[src/rtl/bkm_pkg.sv]
// Shared encodings for the BKM step datapath.
// BKM_STEP_SAT_EN selects saturating instead of wrapping results.
package bkm_pkg;

  localparam logic [1:0] DIG_ZERO  = 2'b00;
  localparam logic [1:0] DIG_POS   = 2'b01;
  localparam logic [1:0] DIG_NEG   = 2'b11;

  localparam logic [1:0] FMT_TRUNC = 2'b00;
  localparam logic [1:0] FMT_RND   = 2'b01;

  localparam logic       MODE_E    = 1'b0;
  localparam logic       MODE_L    = 1'b1;

`ifdef BKM_STEP_SAT_EN
  localparam bit SAT_EN = 1'b1;
`else
  localparam bit SAT_EN = 1'b0;
`endif

endpackage

[src/rtl/bkm_cplx_shift_add.sv]
// Complex shift-and-add for the E-side pair, CSD in and canonical CSD out.
// Honours BKM_STEP_SAT_EN through bkm_pkg::SAT_EN.
module bkm_cplx_shift_add
  import bkm_pkg::*;
#(
  parameter int W     = 8,
  parameter int LOG2N = 3
) (
  input  logic [1:0]       fmt,
  input  logic [LOG2N-1:0] sh,
  input  logic [1:0]       d_x,
  input  logic [1:0]       d_y,
  input  logic [2*W-1:0]   x,
  input  logic [2*W-1:0]   y,
  output logic [2*W-1:0]   x_next,
  output logic [2*W-1:0]   y_next
);

  localparam int EW = W + 3;

  function automatic logic [W-1:0] csd2bin(
    input logic [2*W-1:0] c
  );
    logic [W-1:0] acc;
    acc = '0;
    for (int i = 0; i < W; i++) begin
      unique case (1'b1)
        (c[2*i+:2] == DIG_POS): acc = acc + (W'(1) << i);
        (c[2*i+:2] == DIG_NEG): acc = acc - (W'(1) << i);
        default: ;
      endcase
    end
    return acc;
  endfunction

  // Carry-driven NAF recoding; the carry out of the top digit is dropped (mod 2^W).
  function automatic logic [2*W-1:0] bin2csd(
    input logic [W-1:0] b
  );
    logic [2*W-1:0] r;
    logic [W:0]     e;
    logic           c;
    r = '0;
    e = {1'b0, b};
    c = 1'b0;
    for (int i = 0; i < W; i++) begin
      if (e[i] ^ c) begin
        if (e[i+1]) begin
          r[2*i+:2] = DIG_NEG;
          c = 1'b1;
        end else begin
          r[2*i+:2] = DIG_POS;
          c = 1'b0;
        end
      end else begin
        c = e[i] & c;
      end
    end
    return r;
  endfunction

  function automatic logic signed [EW-1:0] term(
    input logic [1:0]       d,
    input logic [W-1:0]     a,
    input logic [LOG2N-1:0] s,
    input logic             rnd
  );
    logic signed [EW-1:0] ext;
    logic signed [EW-1:0] p;
    logic signed [EW-1:0] q;
    logic signed [EW-1:0] t;
    ext = {{(EW-W){a[W-1]}}, a};
    unique case (1'b1)
      (d == DIG_POS): p = ext;
      (d == DIG_NEG): p = -ext;
      default:        p = '0;
    endcase
    q = p >>> s;
    t = (s == '0) ? '0 : (p >>> (s - 1'b1));
    return rnd ? q + {{(EW-1){1'b0}}, t[0]} : q;
  endfunction

  function automatic logic [W-1:0] fit(
    input logic signed [EW-1:0] s
  );
    logic ovf;
    ovf = s[EW-1:W-1] != {(EW-W+1){s[W-1]}};
    if (SAT_EN && ovf)
      return s[EW-1] ? {1'b1, {(W-1){1'b0}}} : {1'b0, {(W-1){1'b1}}};
    return s[W-1:0];
  endfunction

  logic [W-1:0]         xb;
  logic [W-1:0]         yb;
  logic                 rnd;
  logic signed [EW-1:0] xs;
  logic signed [EW-1:0] ys;

  assign xb  = csd2bin(x);
  assign yb  = csd2bin(y);
  assign rnd = (fmt == FMT_RND);

  always_comb begin
    xs = {{(EW-W){xb[W-1]}}, xb}
       + term(d_x, xb, sh, rnd)
       - term(d_y, yb, sh, rnd);
    ys = {{(EW-W){yb[W-1]}}, yb}
       + term(d_x, yb, sh, rnd)
       + term(d_y, xb, sh, rnd);
  end

  assign x_next = bin2csd(fit(xs));
  assign y_next = bin2csd(fit(ys));

endmodule

[src/rtl/bkm_step_core.sv]
// One registered complex BKM iteration: E-side in CSD, L-side in binary.
// BKM_STEP_SAT_EN saturates X', Y', u', v' instead of wrapping.
module bkm_step_core
  import bkm_pkg::*;
#(
  parameter int W     = 8,
  parameter int LOG2W = 3,
  parameter int N     = 8,
  parameter int LOG2N = 3
) (
  input  logic             clk,
  input  logic             arst,
  input  logic             srst,
  input  logic             enable,
  input  logic             mode,
  input  logic [1:0]       format,
  input  logic [LOG2N-1:0] n,
  input  logic [1:0]       d_x_n,
  input  logic [1:0]       d_y_n,
  input  logic [2*W-1:0]   X_n,
  input  logic [2*W-1:0]   Y_n,
  input  logic [2*W-1:0]   lut_X,
  input  logic [2*W-1:0]   lut_Y,
  input  logic [W-1:0]     u_n,
  input  logic [W-1:0]     v_n,
  input  logic [W-1:0]     lut_u,
  input  logic [W-1:0]     lut_v,
  output logic [2*W-1:0]   X_np1,
  output logic [2*W-1:0]   Y_np1,
  output logic [W-1:0]     u_np1,
  output logic [W-1:0]     v_np1
);

  function automatic logic [W-1:0] fit(
    input logic [W:0] s
  );
    if (SAT_EN && (s[W] != s[W-1]))
      return s[W] ? {1'b1, {(W-1){1'b0}}} : {1'b0, {(W-1){1'b1}}};
    return s[W-1:0];
  endfunction

  logic [2*W-1:0] x_next;
  logic [2*W-1:0] y_next;
  logic [W:0]     u_sum;
  logic [W:0]     v_sum;
  logic           unused;

  // The CSD LUT operands are reserved and deliberately not part of the datapath.
  assign unused = ^{lut_X, lut_Y};

  bkm_cplx_shift_add #(
    .W     (W),
    .LOG2N (LOG2N)
  ) u_shift_add (
    .fmt    (format),
    .sh     (n),
    .d_x    (d_x_n),
    .d_y    (d_y_n),
    .x      (X_n),
    .y      (Y_n),
    .x_next (x_next),
    .y_next (y_next)
  );

  always_comb begin
    if (mode == MODE_L) begin
      u_sum = {u_n[W-1], u_n} + {lut_u[W-1], lut_u};
      v_sum = {v_n[W-1], v_n} + {lut_v[W-1], lut_v};
    end else begin
      u_sum = {u_n[W-1], u_n} - {lut_u[W-1], lut_u};
      v_sum = {v_n[W-1], v_n} - {lut_v[W-1], lut_v};
    end
  end

  always_ff @(posedge clk or negedge arst) begin
    if (!arst) begin
      X_np1 <= '0;
      Y_np1 <= '0;
      u_np1 <= '0;
      v_np1 <= '0;
    end else if (srst) begin
      X_np1 <= '0;
      Y_np1 <= '0;
      u_np1 <= '0;
      v_np1 <= '0;
    end else if (enable) begin
      X_np1 <= x_next;
      Y_np1 <= y_next;
      u_np1 <= fit(u_sum);
      v_np1 <= fit(v_sum);
    end
  end

endmodule

[config.mk]
export PLATFORM = asap7
export DESIGN_NAME = bkm_step_core
export DESIGN_NICKNAME = d
export VERILOG_FILES = /design/src/rtl/bkm_pkg.sv /design/src/rtl/bkm_cplx_shift_add.sv /design/src/rtl/bkm_step_core.sv
export SDC_FILE = /design/constraint.sdc
export NUM_CORES = 1
export LEC_CHECK = 0
export ABC_AREA = 1
export BUFFER_PORTS_ARGS = -buffer_cell BUFx4_ASAP7_75t_R
export CORE_MARGIN = 1
export CORE_UTILIZATION = 58
export CORNER = WC
export DETAILED_ROUTE_END_ITERATION = 6
export PLACE_DENSITY_LB_ADDON = 0.25
export REMOVE_ABC_BUFFERS = 1
export SLEW_MARGIN = 10
export SYNTH_ARGS = -nofsm -noshare
export SYNTH_HDL_FRONTEND = slang
export SYNTH_SLANG_ARGS = --single-unit
[constraint.sdc]
# times in ps, capacitances in fF
create_clock -name clk -period 1720 [get_ports clk]
set_input_delay 172 -clock clk [delete_from_list [all_inputs] [get_ports clk]]
set_output_delay 172 -clock clk [all_outputs]
set_load 10 [all_outputs]
==> results of run 1 <==
stage by stage:
stage          power [W]  hold slack (ps)  setup slack (ps)  cells  util [%]
2_1_floorplan  0.0001608            79.04             319.0    876         -
3_3_place_gp   0.0001883            82.52             250.6   1100     67.39
3_5_place_dp   0.0001897            83.50             238.4   1100     67.39
4_1_cts        0.0002025            82.71             329.9   1108     67.82
5_1_grt        0.0002105            85.10             272.3   1108     67.82
6_report       0.0002017            82.16             332.7   1108     67.82
cell families (layout without fill, tap and decap cells):
family | count (synthesis) | in the layout | share of synthesized area, %
XOR/XNOR | 79 | 79 | 12.42
AO/OA/AOI/OAI | 283 | 283 | 31.55
AND/OR/NAND/NOR | 228 | 228 | 21.17
adder cells (fa/ha/maj) | 33 | 33 | 6.524
flip-flops | 46 | 46 | 17.07
other | 2 | 48 | 0.08565
buffers and inverters | 212 | 295 | 11.18
layer usage:
| layer | up-vias | routed length [um] | GRT usage, % |
|---|---|---|---|
| M1 | 2988 | - | - |
| M3 | 451 | 985 | 21.85 |
| M7 | - | 0 | 0 |
| M2 | 4064 | 729 | 25.82 |
| M5 | 0 | 44 | 2.038 |
| M6 | 0 | 0 | 0 |
| M4 | 51 | 235 | 2.216 |
worst max-delay path: cells and delay by family:
family,cells,cell delay (ps)
simple gates,5,143
buf+inv,1,48
fa+ha+maj,2,192
compound gates,13,400
xor+xnor,8,479
flip-flops by register name, summed over array words and instances, names as in the netlist:
signal and count:
X_np1 15, Y_np1 15, u_np1 8, v_np1 8
power groups by stage:
| stage | clock network [W] | registers, W | logic [W] |
|---|---|---|---|
| after floorplan | 0 | 0.0000307 | 0.000130 |
| after global routing | 0.0000140 | 0.0000306 | 0.000166 |
| final | 0.0000131 | 0.0000303 | 0.000158 |
| after detailed placement | 0 | 0.0000310 | 0.000159 |
| after CTS | 0.0000132 | 0.0000304 | 0.000159 |
| after global placement | 0 | 0.0000309 | 0.000157 |
cells in the final DEF, fill, tap and decap left out, drive strengths merged:
cell type    n
AO32        23
NOR2        64
XOR2        58
TIEHI       46
AOI22        3
TIELO        2
MAJ          1
OAI21       65
OR3          5
AO22        19
NOR3         3
AO221        4
AOI21       68
DFFASRHQN   46
OR2         11
OR5          1
NAND3        9
AO21        58
NAND2       76
XNOR2       21
FA          32
OA211        6
BUF        134
AOI211       4
OAI22       10
AND2        51
INV        161
OA21        21
AOI221       2
AND3         8
path summary, 6_finish.rpt:
kind / from / endpoint / slack (ps)
min in group asynchronous: arst / Y_np1[12] / 109
max reg2reg: X_np1[11] / X_np1[11] / 1528
max in group asynchronous: arst / X_np1[10] / 1553
min: X_np1[1] / X_np1[1] / 82
max: Y_n[0] / X_np1[14] / 333
min reg2reg: X_np1[1] / X_np1[1] / 82
layout make-up:
| cell class | instances | area, sq um | share of cell area [%] |
|---|---|---|---|
| tap | 96 | 2.799 | 2.407 |
| timing repair buffer | 128 | 12.86 | 11.06 |
| tie | 48 | 2.100 | 1.805 |
| clock buffer | 6 | 0.5832 | 0.5015 |
| multi-input combinational | 623 | 73.19 | 62.94 |
| clock inverter | 2 | 0.1604 | 0.1379 |
| inverter | 159 | 7.159 | 6.156 |
| sequential | 46 | 17.44 | 15.00 |
==> results_dict.tcl, run 1 <==
set metrics [dict create \
    intPower_w 0.00009697 \
    fin_nets 1153 \
    worstPathRequired_ps 1772 \
    synthTopCellsByCount "INVx1 (152), NAND2x1 (70), AOI21x1 (68)" \
    portBuffers 121 \
    cts_root_buf "BUFx4" \
    die-area_sq_um 233.1 \
    yosysTopAreaCellShare_pct 17.07 \
    grt_max_degree 47 \
    remaining_drc_errors 0 \
    hold_viol_final 0 \
    clkSlewWorstSetupHoldPaths_ps 40 \
    wl_per_cell_um 1.801 \
    power_leakage_nw 1216 \
    cts_resized 0 \
    cpMaxStageDelayCell "FAx1" \
    drt-pass1-iter-count 3 \
    fmax_ghz 0.7208 \
    synth_area_leader_cell "DFFASRHQNx1" \
    async_flop_share_pct 100.0 \
    drive_gt1_share_pct 32.02 \
    crit_path_max_incr_delay_ps 145 \
    io_pins 158 \
    yosysMostFrequentCell "INVx1" \
    switching_share_pct 51.33 \
    ant_nets 0 \
    min_path_cells 1 \
    clock_latency_ps 82 \
    synthTopCellsByArea "DFFASRHQNx1 (17%), XOR2x2 (9.1%), AOI21x1 (7.8%), OAI21x1 (7.4%), INVx1 (6.5%)" \
    die_h_um 15.27 \
    die_x_um 15.27 \
    power.share.clock_pct 6.5 \
    grt_overflow_total 0 \
    clock_sinks 46 \
    rsz0062_at_grt "false" \
    layout_min_cycle_time_ps 1387 \
    run_status "finished, final reports clean" \
    syn-cell-area_sq_um 102.1 \
    initial_core_util_pct 59.57 \
    num_vias 7554 \
    vias_per_cell 6.818 \
    synth_ff_type "DFFASRHQNx1" \
    cts_tree "built" \
    grt_pass1_vias 7026 \
    diodes 0 \
    synthCells 883 \
    crit_path_frequent_cell "OAI21x1" \
    setup_viol 0 \
    numCtsBuffers 5 \
    seq_power_share_pct 15.0 \
    fin_tns_setup_ps 0 \
    ys_types 42 \
    areaGrowthSynthToFinish_pct 13.86 \
    htree_levels 2 \
    period_share_pct 80.66 \
    placed_area_sq_um 115.5 \
    rows 48 \
    reg2reg_depth 3 \
    gp_congestion 0.5769 \
    drv_slew 0 \
    final_cell_area_sq_um 116.3 \
    fillCellCount 952 \
    wl_um 1995 \
    cts.path.max_buffers 2 \
    p_comb_share_pct 78.5 \
    first_iter_violations 161 \
    cp-end-kind "flip-flop" \
    core_area_sq_um 171.5 \
    yosys_warnings 1 \
    fin_worst_skew_ps 0 \
    grt_util_all_layers_pct 10.70 \
    cts_setup_buffers 0 \
    synth-seq-cells 46 \
    critPathKind "in -> reg" \
    grt_pass1_wl_um 3279 \
    hpwlAfterDp_um 1672 \
    worst_pin_slew_ps 216.4 \
    synth_area_per_cell_sq_um 0.1157 \
    cap_violations 0 \
    ys_seq_area_share_pct 17.07 \
    powerDensity_mw_per_mm2 1735 \
    max_slew_margin_pct 32.38 \
    start_kind "input pin" \
    crit_arrival_ps 1439 \
    switchingPower_w 0.0001036 \
    hold_buffers 0 \
    peakVddDrop_mv 0.6729 \
    path_max_fanout 11 \
    min_path_type "reg -> reg" \
]
No activity file was read; power rests on OpenSTA's default activity.
==> inputs of run 2 (changes only) <==
- CORE_UTILIZATION: 58 -> 52
- clock period: 1720 -> 1260 ps (I/O delays scaled with it)
==> run 2 against run 1 <==
Net effect:
- largest power group unchanged
- critical path type unchanged
- clock power up 34%
- sequential share of layout area down 1.4 points
- combinational power up 50%
- wire length up 7.8%
- power up 47%
- via count up 8.3%
- flip-flop and latch count unchanged
==> results_dict.tcl, run 2 (synthesis gave the netlist of run 1 again) <==
set metrics [dict create \
    run_status "finished, final reports clean" \
    fmax_ghz 0.8209 \
    num_vias 8179 \
    drt-pass1-iter-count 4 \
    clock_sinks 46 \
    grt_pass1_wl_um 3581 \
    critPathKind "in -> reg" \
    p_total_w 0.0002960 \
    areaGrowthSynthToFinish_pct 25.41 \
    cts_root_buf "BUFx4" \
    drt-m2-wl_um 812 \
    numCtsBuffers 5 \
    peakVddDrop_mv 0.9654 \
    max_slew_margin_pct 26.32 \
    gp_congestion 0.5913 \
    dpl_worst_slack_ps -66.28 \
    grt_overflow_total 0 \
    seqCellArea_sq_um 17.44 \
    remaining_drc_errors 0 \
    drv_slew 0 \
    setup_viol 0 \
    diodes 0 \
    layout_min_cycle_time_ps 1218 \
    worst_pin_slew_ps 235.8 \
    dr.max_layer_used "M5" \
    grt_util_all_layers_pct 10.35 \
    worstPathRequired_ps 1312 \
    die_x_um 16.01 \
    fin_nets 1305 \
    wl_m3_um 1083 \
    cap_violations 0 \
    clkSlewWorstSetupHoldPaths_ps 37 \
    powerDensity_mw_per_mm2 2311 \
    r2r-end "X_np1[11]" \
    initial_core_util_pct 53.03 \
    setup_ws_ps 41.81 \
    die-area_sq_um 256.4 \
    fin_worst_skew_ps 0 \
    path_max_fanout 4 \
    power_leakage_nw 1414 \
    wl_um 2150 \
    crit_path_frequent_cell "XOR2x2" \
    most-common-layout-cells "INVx1 (150), BUFx2 (146), BUFx4 (122)" \
    rows 51 \
    mostFrequentLayoutCell "INVx1" \
    largest_registers "X_np1 x15, Y_np1 x15" \
    first_iter_violations 152 \
    grt_pass1_vias 7771 \
    crit_family "XOR/XNOR gates" \
    drive_gt1_share_pct 41.24 \
    crit_path_max_incr_delay_ps 89 \
    min_path_type "in -> async" \
    multi_input_comb_area_sq_um 73.38 \
    rsz0062_at_grt "true" \
    grt_max_degree 47 \
    clock_latency_ps 82 \
    io_pins 158 \
    htree_levels 2 \
    die_h_um 16.01 \
    crit_arrival_ps 1270 \
    vias_per_cell 6.461 \
    period_share_pct 96.68 \
    cts_tree "built" \
    r2r_slack_ps 1067 \
    start_kind "input pin" \
    core_area_sq_um 192.6 \
    fillCellCount 1135 \
    cts.path.max_buffers 2 \
    hpwlAfterDp_um 1852 \
    ant_nets 0 \
    regToRegStartpoint "X_np1[11]" \
    reg2reg_depth 3 \
    hold_viol_final 0 \
    cp-end-kind "flip-flop" \
    dr_wl_m4_um 211 \
    portBuffers 121 \
    critical_path_buf_inv_count 3 \
    wl_per_cell_um 1.698 \
    cpMaxStageDelayCell "FAx1" \
]
-- run 2: metrics by stage --
step / std cells / hold WS, ps / util, % / area (sq um) / setup TNS, ps
floorplan: 876 / 79.04 / - / 99.86 / -677.8
global placement: 1243 / 82.26 / 65.39 / 125.9 / -322.3
detailed placement: 1243 / 83.02 / 65.39 / 125.9 / -485.9
CTS: 1251 / 68.65 / 65.77 / 126.7 / 0
global route: 1266 / 63.90 / 66.51 / 128.1 / -2.390
finish: 1266 / 65.79 / 66.51 / 128.1 / 0
-- run 2: how the worst max path moves through the flow --
stage	cells after the start	end	slack, ps	from
after floorplan	19	X_np1[13]	-95	n[0]
after global placement	34	X_np1[14]	-51	Y_n[1]
after detailed placement	30	X_np1[14]	-66	Y_n[2]
after CTS	30	X_np1[14]	24	Y_n[2]
after global routing	31	Y_np1[13]	-2	X_n[2]
final	30	X_np1[14]	42	X_n[2]
-- run 2: worst register-to-register path: cells and delay by family, from the launching register on --
family	cells	stage delay, ps
flops	1	91
compound gates	1	24
buf+inv	1	24
simple gates	1	31
-- run 2: per-layer routing --
layer | global-route usage, % | vias up
M7 | 0 | -
M3 | 21.56 | 421
M1 | - | 3292
M6 | 0 | 0
M4 | 1.830 | 46
M2 | 24.79 | 4420
M5 | 1.789 | 0
-- run 2: what timing repair did --
action | 4_1_cts | 5_1_grt
gates resized for setup | 0 | 9
hold buffers | 0 | 0
setup buffers | 0 | 15
endpoints found under the setup margin | 0 | 7
endpoints found under the hold margin | 0 | 0
-- run 2: where the power goes --
group / internal, W / switching [W] / leakage (nW)
clock network: 0.00000709 / 0.0000104 / 11.2
logic: 0.000104 / 0.000132 / 1310
registers: 0.0000381 / 0.00000313 / 91.1
total: 0.000149 / 0.000145 / 1410
-- run 2: cell type report --
class	instances	area share (%)
clock buffers	7	0.5122
clock inverters	1	0.05692
inverters	159	5.589
multi-input cells	623	57.29
flip-flops and latches	46	13.61
well taps	102	2.322
tie cells	48	1.639
repair buffers	280	18.98
==> inputs of run 3 (changes only) <==
- PLACE_DENSITY: not set -> 0.87
- PLACE_DENSITY_LB_ADDON: 0.25 -> not set
==> run 3 against run 2 <==
Net effect:
- non-clock buffer count grew 8
- die area is the same
- sequential power is essentially flat
- clock-buffer cell count fell by 1
- critical path depth fell by 1
- power rose by 3.0%
==> results_dict.tcl, run 3 (synthesis gave the netlist of run 1 again) <==
set metrics [dict create \
    crit_path_max_incr_delay_ps 97 \
    regToRegStartpoint "X_np1[11]" \
    grt_pass1_vias 7959 \
    initial_core_util_pct 53.03 \
    die_h_um 16.01 \
    areaGrowthSynthToFinish_pct 26.92 \
    mostFrequentLayoutCell "INVx1" \
    power_leakage_nw 1451 \
    setup_viol 0 \
    max_slew_margin_pct 22.78 \
    power.share.clock_pct 6.3 \
    path_max_fanout 4 \
    wl_per_cell_um 1.728 \
    critical_path_buf_inv_count 1 \
    grt_overflow_total 0 \
    cpMaxStageDelayCell "FAx1" \
    crit_cells 29 \
    grt_util_all_layers_pct 10.30 \
    worst_pin_slew_ps 247.1 \
    intPower_w 0.0001549 \
    num_vias 8363 \
    holdWs_ps 64.17 \
    cap_violations 0 \
    htree_levels 2 \
    start_kind "input pin" \
    p_total_w 0.0003049 \
    clock_sinks 46 \
    setup_ws_ps 22.98 \
    diodes 0 \
    fmax_ghz 0.8084 \
    cts_tree "built" \
    fin_worst_skew_ps 0 \
    r2r_slack_ps 1069 \
    io_pins 158 \
    multi_input_comb_area_sq_um 73.56 \
    grt_max_degree 47 \
    gp_congestion 0.5907 \
    run_status "finished, final reports clean" \
    portBuffers 121 \
    fin_tns_setup_ps 0 \
    rsz0062_at_grt "true" \
    vias_per_cell 6.564 \
    critPathKind "in -> reg" \
    die_x_um 16.01 \
    peakVddDrop_mv 1.058 \
    ant_nets 0 \
    crit_arrival_ps 1290 \
    die-area_sq_um 256.4 \
    drive_gt1_share_pct 41.98 \
    numCtsBuffers 5 \
    fillCellCount 977 \
    layout_min_cycle_time_ps 1237 \
    powerDensity_mw_per_mm2 2352 \
    cts_root_buf "BUFx4" \
    placed_area_sq_um 126.5 \
    cp-end-kind "flip-flop" \
    final_cell_area_sq_um 129.6 \
    crit_path_frequent_cell "OAI21x1" \
    switchingPower_w 0.0001485 \
    r2r-end "X_np1[11]" \
    seqCellArea_sq_um 17.44 \
    crit_family "XOR/XNOR gates" \
    most-common-layout-cells "INVx1 (148), BUFx2 (143), BUFx4 (118)" \
    dpl_worst_slack_ps -77.14 \
    core_area_sq_um 192.6 \
    clock_latency_ps 82 \
    hpwlAfterDp_um 1885 \
    drt-pass1-iter-count 3 \
    hold_viol_final 0 \
    drv_slew 0 \
    seq_power_share_pct 13.6 \
    rows 51 \
    worstPathRequired_ps 1313 \
    clkSlewWorstSetupHoldPaths_ps 42 \
    period_share_pct 98.18 \
    p_comb_share_pct 80.1 \
    wl_um 2202 \
    largest_registers "X_np1 x15, Y_np1 x15" \
    first_iter_violations 202 \
    min_path_type "in -> async" \
    reg2reg_depth 3 \
    cts.path.max_buffers 2 \
    fin_nets 1313 \
    grt_pass1_wl_um 3572 \
    switching_share_pct 48.72 \
    remaining_drc_errors 0 \
]
==> run 3: changes by cell type in the layout (fill, tap and decap cells not counted), moves of 2 or more <==
cell / previous run / this run
BUFx3: 13 / 20
BUFx4: 122 / 118
BUFx6f: 1 / 5
BUFx2: 146 / 143
BUFx12f: 0 / 2
INVx1: 150 / 148
INVx2: 6 / 8
==> run 3: cell type report <==
| cell class | instances | share of cell area [%] |
|---|---|---|
| flip-flops and latches | 46 | 13.45 |
| multi-input cells | 623 | 56.74 |
| clock inverters | 2 | 0.1125 |
| inverters | 159 | 5.545 |
| well taps | 102 | 2.294 |
| clock buffers | 6 | 0.5286 |
| tie cells | 48 | 1.620 |
| repair buffers | 288 | 19.71 |
==> run 3: what timing repair did <==
| item | 4_1_cts | 5_1_grt |
|---|---|---|
| hold buffers | 0 | 0 |
| endpoints found under the hold margin | 0 | 0 |
| gates resized for setup | 0 | 26 |
| setup endpoints to repair | 0 | 6 |
| setup buffers | 0 | 17 |
==> run 3: metal layers <==
| layer | up-vias | wire length (um) | track usage, % |
|---|---|---|---|
| M2 | 4430 | 720 | 23.62 |
| M3 | 555 | 1149 | 22.16 |
| M5 | 0 | 59 | 2.150 |
| M6 | 0 | 0 | 0 |
| M4 | 69 | 272 | 1.709 |
| M7 | - | 0 | 0 |
| M1 | 3309 | - | - |
==> run 3: power by group through the flow <==
| stage | clock (W) | combinational (W) | sequential (W) |
|---|---|---|---|
| after floorplan | 0 | 0.000177 | 0.0000418 |
| after global placement | 0 | 0.000236 | 0.0000421 |
| after detailed placement | 0 | 0.000239 | 0.0000423 |
| after CTS | 0.0000196 | 0.000240 | 0.0000415 |
| after global routing | 0.0000204 | 0.000254 | 0.0000418 |
| final | 0.0000193 | 0.000244 | 0.0000414 |
==> run 3: worst register-to-register path: cells and delay by family (launching register included) <==
family,cells,stage delay [ps]
flip-flops,1,92
AND/OR/NAND/NOR,1,30
AO/OA/AOI/OAI,1,24
buffers and inverters,1,22
==> run 3: worst max-delay path by stage <==
stage	from	end	slack [ps]
after global placement	X_n[2]	X_np1[14]	-49
after detailed placement	X_n[2]	X_np1[14]	-77
after CTS	X_n[2]	X_np1[14]	15
after global routing	Y_n[0]	X_np1[14]	-27
final	Y_n[0]	X_np1[14]	23
after floorplan	n[0]	X_np1[13]	-95
==> run 3: metrics by stage <==
stage                     cells  util, %
after CTS                  1257    66.12
after global routing       1274    67.31
after floorplan             876        -
after global placement     1249    65.69
final                      1274    67.31
after detailed placement   1249    65.69
